[src/rtl/fixed_to_float.sv]
// Signed fixed-point to IEEE-754 single converter, iterative normaliser.
// Optional FIXED_TO_FLOAT_SHIFT4_EN: skip four leading zeros per clock.
module fixed_to_float #(
  parameter int INTS = 1,
  parameter int FRACS = 21,
  localparam int WIDTH = 1 + INTS + FRACS
) (
  input  logic             clk,
  input  logic             reset,
  input  logic [WIDTH-1:0] in_fixed,
  input  logic             in_valid,
  output logic             in_ready,
  output logic [31:0]      out_float,
  output logic             out_valid,
  input  logic             out_ready
);

  localparam int MW = INTS + FRACS;
  localparam logic [WIDTH-1:0] ONE = WIDTH'(1);
  localparam logic [7:0] EXP0 = 8'(127 + INTS);

  typedef enum logic [1:0] {
    IDLE,
    NORM,
    DONE
  } state_t;

  state_t state, stateNext;
  logic [WIDTH-1:0] mag, magNext;
  logic [7:0] expR, expNext;
  logic signR, signNext;
  logic [31:0] floatR, floatNext;
  logic [22:0] frac;

  // mag[MW] is the hidden bit; the rest is left-aligned
  assign frac = 23'(mag[MW-1:0]) << (23 - MW);

  assign in_ready = (state == IDLE);
  assign out_valid = (state == DONE);
  assign out_float = floatR;

  always_comb begin
    stateNext = state;
    magNext = mag;
    expNext = expR;
    signNext = signR;
    floatNext = floatR;
    unique case (state)
      IDLE: begin
        if (in_valid) begin
          signNext = in_fixed[WIDTH-1];
          magNext = in_fixed[WIDTH-1]
                  ? (~in_fixed + ONE)
                  : in_fixed;
          expNext = EXP0;
          if (magNext == '0) begin
            floatNext = '0;
            stateNext = DONE;
          end else begin
            stateNext = NORM;
          end
        end
      end
      NORM: begin
        if (mag[MW]) begin
          floatNext = {signR, expR, frac};
          stateNext = DONE;
        end
`ifdef FIXED_TO_FLOAT_SHIFT4_EN
        else if (mag[MW -: 4] == 4'd0) begin
          magNext = mag << 4;
          expNext = expR - 8'd4;
        end
`endif
        else begin
          magNext = mag << 1;
          expNext = expR - 8'd1;
        end
      end
      DONE: begin
        if (out_ready) stateNext = IDLE;
      end
      default: stateNext = IDLE;
    endcase
  end

  always_ff @(posedge clk) begin
    if (reset) begin
      state <= IDLE;
      mag <= '0;
      expR <= '0;
      signR <= 1'b0;
      floatR <= '0;
    end else begin
      state <= stateNext;
      mag <= magNext;
      expR <= expNext;
      signR <= signNext;
      floatR <= floatNext;
    end
  end

endmodule

[config.mk]
export PLATFORM = asap7
export DESIGN_NAME = fixed_to_float
export DESIGN_NICKNAME = d
export VERILOG_FILES = /design/src/rtl/fixed_to_float.sv
export SDC_FILE = /design/constraint.sdc
export NUM_CORES = 1
export LEC_CHECK = 0
export BUFFER_PORTS_ARGS = -buffer_cell BUFx2_ASAP7_75t_R
export CORE_MARGIN = 0.5
export CORE_UTILIZATION = 60
export CORNER = TC
export DETAILED_ROUTE_END_ITERATION = 12
export PLACE_DENSITY_LB_ADDON = 0.05
export RECOVER_POWER = 25
export SETUP_SLACK_MARGIN = 30.0
export SYNTH_ARGS = -nofsm -noshare
export SYNTH_HDL_FRONTEND = slang
export SYNTH_SLANG_ARGS = --single-unit
[constraint.sdc]
# times in ps, capacitances in fF
create_clock -name clk -period 920 [get_ports clk]
set_input_delay 46 -clock clk [delete_from_list [all_inputs] [get_ports clk]]
set_output_delay 46 -clock clk [all_outputs]
set_load 1 [all_outputs]
# Word level (Yosys, flattened, before mapping)
# Cells that the tools add are included.
dict set report classes {
  add_sub_neg 2
  eq_ne 7
  muxes 16
  bitwise 1
  n_reduce_logical 8
}
# cell n
set ops {}
lappend ops {{32-bit two-way mux} 3}
lappend ops {{23-bit two-way mux} 3}
lappend ops {{32-bit one-hot mux with 2 select lines} 1}
lappend ops {{23-bit one-hot mux with 2 select lines} 1}
lappend ops {{23-bit by 1-bit adder with 23-bit output, second input constant} 1}
lappend ops {{23-bit logical NOT} 1}
lappend ops {{23-bit inverter} 1}
lappend ops {{8-bit two-way mux} 2}
lappend ops {{8-bit one-hot mux with 2 select lines} 1}
lappend ops {{2-bit two-way mux} 4}
lappend ops {{8-bit by 1-bit subtractor with 8-bit output, second input constant} 1}
lappend ops {{2-bit != test, second input constant} 3}
lappend ops {{2-bit one-hot mux with 3 select lines} 1}
lappend ops {{3-bit AND reduction} 2}
lappend ops {{2-bit by 1-bit != test with 1-bit output, second input constant} 2}
lappend ops {{2-bit AND reduction} 2}
lappend ops {{4-bit AND reduction} 1}
lappend ops {{2-bit by 1-bit equality test with 1-bit output, second input constant} 1}
lappend ops {{2-bit equality test, second input constant} 1}
lappend ops {{2-bit logical NOT} 1}
lappend ops {{2-bit nonzero test} 1}
dict set report word_totals {
  reg_bits 66
}

# Longest topological paths before layout
dict set report logic_depth {
  ltp_word 7
  mapped_depth 9
  ltp_nobuf 7
}

# Worst setup path after synthesis
# No wires, ideal clock.
dict set report synth_timing {
  path_type {input to register}
  startpoint {input in_fixed[4]}
  endpoint {register floatR[10] (netlist: out_float[10])}
  setup_ps 20.6
  arrival_ps 330.4
  setup_slack_ps 569.0
  cell_stages 8
  n_path_buf 1
  cell_sequence {OR5x2 > OR3x2 > OR4x1 > AND4x1 > OR3x1 > AND2x4 > BUFx12f > OAI21x1}
}
dict set report synth_via {
  elab_chain_len 6
}
# element line_no
set synth_lines {}
lappend synth_lines {{start, declared} 10} ;# input logic [WIDTH-1:0] in_fixed,
lappend synth_lines {{23-bit inverter} 53} ;# ? (~in_fixed + ONE)
lappend synth_lines {{23-bit by 1-bit adder with 23-bit output} 53}
lappend synth_lines {{23-bit two-way mux *} 53}
lappend synth_lines {{23-bit logical NOT *} 56} ;# if (magNext == '0) begin
lappend synth_lines {{2-bit by 1-bit != test with 1-bit output (no line) *} --}
lappend synth_lines {{4-bit AND reduction (no line) *} --}
lappend synth_lines {{end signal, assigned} 99} ;# floatR <= floatNext;
lappend synth_lines {{end, declared} 32} ;# logic [31:0] floatR, floatNext;
# Mark *: on every way between the ends. The rest lies on a longest branch, timed or not.
# A chain may end at the register's enable or synchronous reset.

# Worst setup path in the final report
dict set report layout_timing {
  startpoint {register state[0]}
  endpoint {register floatR[2] (netlist: out_float[2])}
}
dict set report layout_via {
  elab_chain_len 3
  elab_cells_between_ends 8
}
# element line_no
set layout_lines {}
lappend layout_lines {{start, declared} 28} ;# state_t state, stateNext;
lappend layout_lines {{start signal, assigned} 95} ;# state <= stateNext;
lappend layout_lines {{2-bit by 1-bit equality test with 1-bit output / 2-bit logical NOT (equally long branches)} 48} ;# unique case (state)
lappend layout_lines {{2-bit != test (no line) (tied with other cells)} --}
lappend layout_lines {{4-bit AND reduction (no line)} --}
# Parallel ways exist; a longest one is shown, timed or not.

==> tab_implementation.tex <==
\begin{tabular}{lr}
\hline
Metric & Value \\
\hline
\multicolumn{2}{l}{\textbf{Power}} \\
\quad Peak VDD IR & roughly 2000 uV \\
\quad Sw Share & about 33\% \\
\quad Int Pwr & around 0.17 mW \\
\quad Sequential group share of total power & about 45\% \\
\quad Power per cell area & $\sim$4100 nW/um2 \\
\quad Clk network pwr share & 26.8\% \\
\quad Static leakage & 57.63 nW \\
\quad Design Power & $\sim$0.26 mW \\
\quad NetSw & roughly 0.085 mW \\
\quad Logic pwr share & 28.7\% \\
\multicolumn{2}{l}{\textbf{Routing}} \\
\quad Highest routing layer actually used & M5 \\
\quad Routed length on M2 & $\sim$460 um \\
\quad Detailed-route wire length & around 1.1 mm \\
\quad Detailed-route wire length per cell & about 1.9 um \\
\quad M3 wire len & approximately 500 um \\
\quad Number of vias in the routed layout & between 4000 and 5000 \\
\quad First-iteration detailed-routing DRC count & about 140 \\
\quad M4 wirelength from detailed routing & 105 um \\
\quad Total iterations of the first detailed-routing run & 4 \\
\quad Post-detailed-route count of antenna-violating nets & 0 \\
\quad Via density & roughly 7.3 \\
\quad Post-route DRC & 0 \\
\multicolumn{2}{l}{\textbf{Final layout}} \\
\quad Number of diodes & 0 \\
\quad Area overhead of the layout relative to synthesis & 9.480\% \\
\quad Fin cells & about 570 \\
\quad Commonest non-fill, non-tap cell in the layout & OR3x1\_ASAP7\_75t\_R \\
\quad Share of final-layout standard cells stronger than drive strength 1 & 36.65\% \\
\quad Final std cell area, no fill & around 62 um2 \\
\quad Post-layout nets & between 500 and 600 \\
\quad Layout Utilization & roughly two thirds \\
\quad Commonest cells after routing, fill and taps aside & 78 x OR3x1\_ASAP7\_75t\_R, 69 x BUFx2\_ASAP7\_75t\_R, 65 x DFFHQNx1\_ASAP7\_75t\_R, 53 x OA21x2\_ASAP7\_75t\_R, 45 x INVx1\_ASAP7\_75t\_R \\
\multicolumn{2}{l}{\textbf{Critical path}} \\
\quad Arrival time worst endpoint & 462 ps \\
\quad Crit path capture type & register \\
\quad Startpoint type of the worst setup path & register \\
\quad Cell at the slowest stage of the critical path & NOR2x1\_ASAP7\_75t\_R \\
\quad Critical path's largest stage delay & 116 ps \\
\quad Worst Path Required & 967 ps \\
\quad Critical Path Fanout Max & 32 \\
\quad Category of the most critical setup path & register to register \\
\quad End of the worst register-to-register path & out\_float[2] \\
\quad CP delay by family, top & simple AND/OR/NAND/NOR gates \\
\quad Buffers and inverters on the worst path & 1 \\
\quad Critical path, cell by cell & INVx1, AND3x1, NOR2x1, OR3x1, OA21x2, OAI21x1 \\
\quad Worst-case register-to-register setup slack & $\sim$510 ps \\
\quad Worst Reg2Reg Path Length in Cells & 6 \\
\quad Launch point of the worst reg-to-reg path & state[0] \\
\multicolumn{2}{l}{\textbf{Logic synthesis}} \\
\quad Flip-flop and latch count after synthesis & between 60 and 70 \\
\quad Flip-flop cell with the highest count after synthesis & DFFHQNx1\_ASAP7\_75t\_R \\
\quad Dominant cells by area after synthesis & DFFHQNx1\_ASAP7\_75t\_R 33\%, OR3x1\_ASAP7\_75t\_R 12\%, OA21x2\_ASAP7\_75t\_R 9.5\%, OAI21x1\_ASAP7\_75t\_R 7.2\%, BUFx2\_ASAP7\_75t\_R 3.8\% \\
\quad Post-synthesis cell type count & 33 \\
\quad YS warnings & 1 \\
\quad Synthesized area & roughly 57 um2 \\
\quad Synthesized area divided by synthesized cell count & around 0.12 um2 \\
\quad Share of the synthesized area in the top cell type & 33.22\% \\
\quad Cell count after synthesis & 459 \\
\quad Cell taking the most area after synthesis & DFFHQNx1\_ASAP7\_75t\_R \\
\quad Async SR Flop Fraction & 0\% \\
\quad Post-Synthesis Net Count & roughly 490 \\
\quad Register area share after synthesis & approximately a third \\
\multicolumn{2}{l}{\textbf{GRT}} \\
\quad Vias in the first global route & about 3800 \\
\quad Global routing usage summed across all routing layers & around an eighth \\
\quad First-pass GRT wire length & between 1.5 and 2 mm \\
\quad GRT Residual Overflow & 0 \\
\quad Largest net degree at the start of global routing & 79 \\
\multicolumn{2}{l}{\textbf{Floorplan}} \\
\quad Die Footprint & between 100 and 150 um2 \\
\quad Number of placed I/O pins & 61 \\
\quad Vertical die dimension & 10.75 um \\
\quad Std-Cell Core Area & 91.34 um2 \\
\quad Width of the die & approximately 11 um \\
\quad Standard-cell row count & 35 \\
\quad Effective utilization at floorplan & around 62\% \\
\multicolumn{2}{l}{\textbf{Clock tree}} \\
\quad Resized Gates After CTS & 0 \\
\quad Max clock buf depth & 2 \\
\quad CTS tree & built \\
\quad Setup repair bufs after CTS & 0 \\
\quad Number of buffers inserted for hold repair after clock tree synthesis & 0 \\
\quad TritonCTS Sinks & 65 \\
\quad H-tree Lvls & 3 \\
\quad Number of clock buffers inserted by TritonCTS & 9 \\
\quad CTS clock-pin slew for the worst setup and hold paths & around 37 ps \\
\quad Clock Tree Root & BUFx2\_ASAP7\_75t\_R \\
\quad Clock latency at the later pin of the worst-skew pair & $\sim$65 ps \\
\multicolumn{2}{l}{\textbf{STA}} \\
\quad Unrepaired setup endpoints after global routing & no \\
\quad Transition at the pin with the smallest max-transition slack & 227.6 ps \\
\quad Final-layout setup total negative slack & 0 ps \\
\quad Normalized max-slew margin & 28.87\% \\
\quad Min Clock Period, post-route & roughly 410 ps \\
\quad Final worst clock skew & between 6 and 7 ps \\
\quad Least setup slack across all paths after layout & 505.6 ps \\
\quad Final number of hold-violating endpoints & 0 \\
\quad Max Clock Freq & approximately 2.4 GHz \\
\quad Hold WS & around 21 ps \\
\quad Number of failing setup endpoints in the final timing report & 0 \\
\quad Number of pins with negative max-slew slack in the final report & 0 \\
\quad Share of the clock period used by the worst path after layout & between 40\% and 50\% \\
\multicolumn{2}{l}{\textbf{Hold path}} \\
\quad Worst hold path depth & 3 \\
\quad Endpoint, Worst Hold & mag[0] \\
\quad Worst Hold Class & primary input to register \\
\quad Worst hold start & in\_fixed[0] \\
\multicolumn{2}{l}{\textbf{Placement}} \\
\quad Detailed placer's ending HPWL & 734.1 um \\
\quad Post-placement cell count & between 500 and 600 \\
\quad Minimum setup slack after placement & 501.1 ps \\
\quad Dpl cell area & around 61 um2 \\
\quad Count of port buffers added during placement & just under 60 \\
\quad RD Place Congestion & about 0.54 \\
\multicolumn{2}{l}{\textbf{Status}} \\
\quad Status & finished, final reports clean \\
\multicolumn{2}{l}{\textbf{Flow run}} \\
\quad Maxcap violations & 0 \\
\hline
\end{tabular}
==> routing by layer <==
metal / track usage [%] / up-vias
M5: 3.012 / 0
M2: 31.14 / 2233
M7: 0 / -
M4: 2.802 / 32
M6: 0 / 0
M3: 20.76 / 253
M1: - / 1669
==> final cells by class <==
type / count / area (um2)
fill: 526 / 28.88
tap: 70 / 2.041
multi-input combinational: 314 / 33.02
clock inverter: 4 / 0.3499
timing repair buffer: 61 / 4.476
inverter: 45 / 1.968
clock buffer: 12 / 1.604
tie: 1 / 0.04374
sequential: 65 / 18.95
==> flip-flops by register name, indices dropped and copies added, names as in the netlist <==
signal,count
state,2
out_float,31
mag,23
expR,8
signR,1
==> cells by family after synthesis <==
kind of cell | Yosys count | synth area share [%]
other cells | 1 | 0.07667
simple gates | 152 | 24.15
flops | 65 | 33.22
compound gates | 141 | 27.83
xor+xnor | 21 | 5.903
buf+inv | 79 | 8.817
==> cell usage after synthesis (all sizes together), types with 3 or more instances <==
library cell	instances
BUF	34
DFFHQN	65
OR3	79
XNOR2	13
AND3	7
AND2	22
OR2	4
OR5	3
NAND2	13
AOI211	7
OAI22	11
NOR2	9
OA21	53
AOI21	6
INV	45
AND4	6
OAI21	35
OR4	7
AO21	22
XOR2	8
==> worst max path at each step <==
stage                startpoint            end  slack, ps  cells after the start
detailed placement  in_fixed[9]       state[1]        501                      8
global route           state[0]   out_float[1]        485                      6
CTS                    state[0]   out_float[2]        512                      6
global placement    in_fixed[9]       state[1]        505                      8
floorplan           in_fixed[4]  out_float[10]        569                      8
finish                 state[0]   out_float[2]        506                      6
==> power by group through the flow <==
stage	Clock [mW]	Combinational [mW]	Sequential [mW]
after floorplan	0	0.0635	0.114
after global placement	0	0.0721	0.117
after detailed placement	0	0.0727	0.117
after CTS	0.0686	0.0730	0.113
after global routing	0.0711	0.0764	0.114
final	0.0684	0.0731	0.114
==> worst reg2reg max path, stage by stage (launching register included) <==
cell and delay (ps):
DFFHQNx1_ASAP7_75t_R 82, INVx1_ASAP7_75t_R 33, AND3x1_ASAP7_75t_R 74, NOR2x1_ASAP7_75t_R 118
OR3x1_ASAP7_75t_R 62, OA21x2_ASAP7_75t_R 21, OAI21x1_ASAP7_75t_R 9
Power figures use the tool's default switching activity.
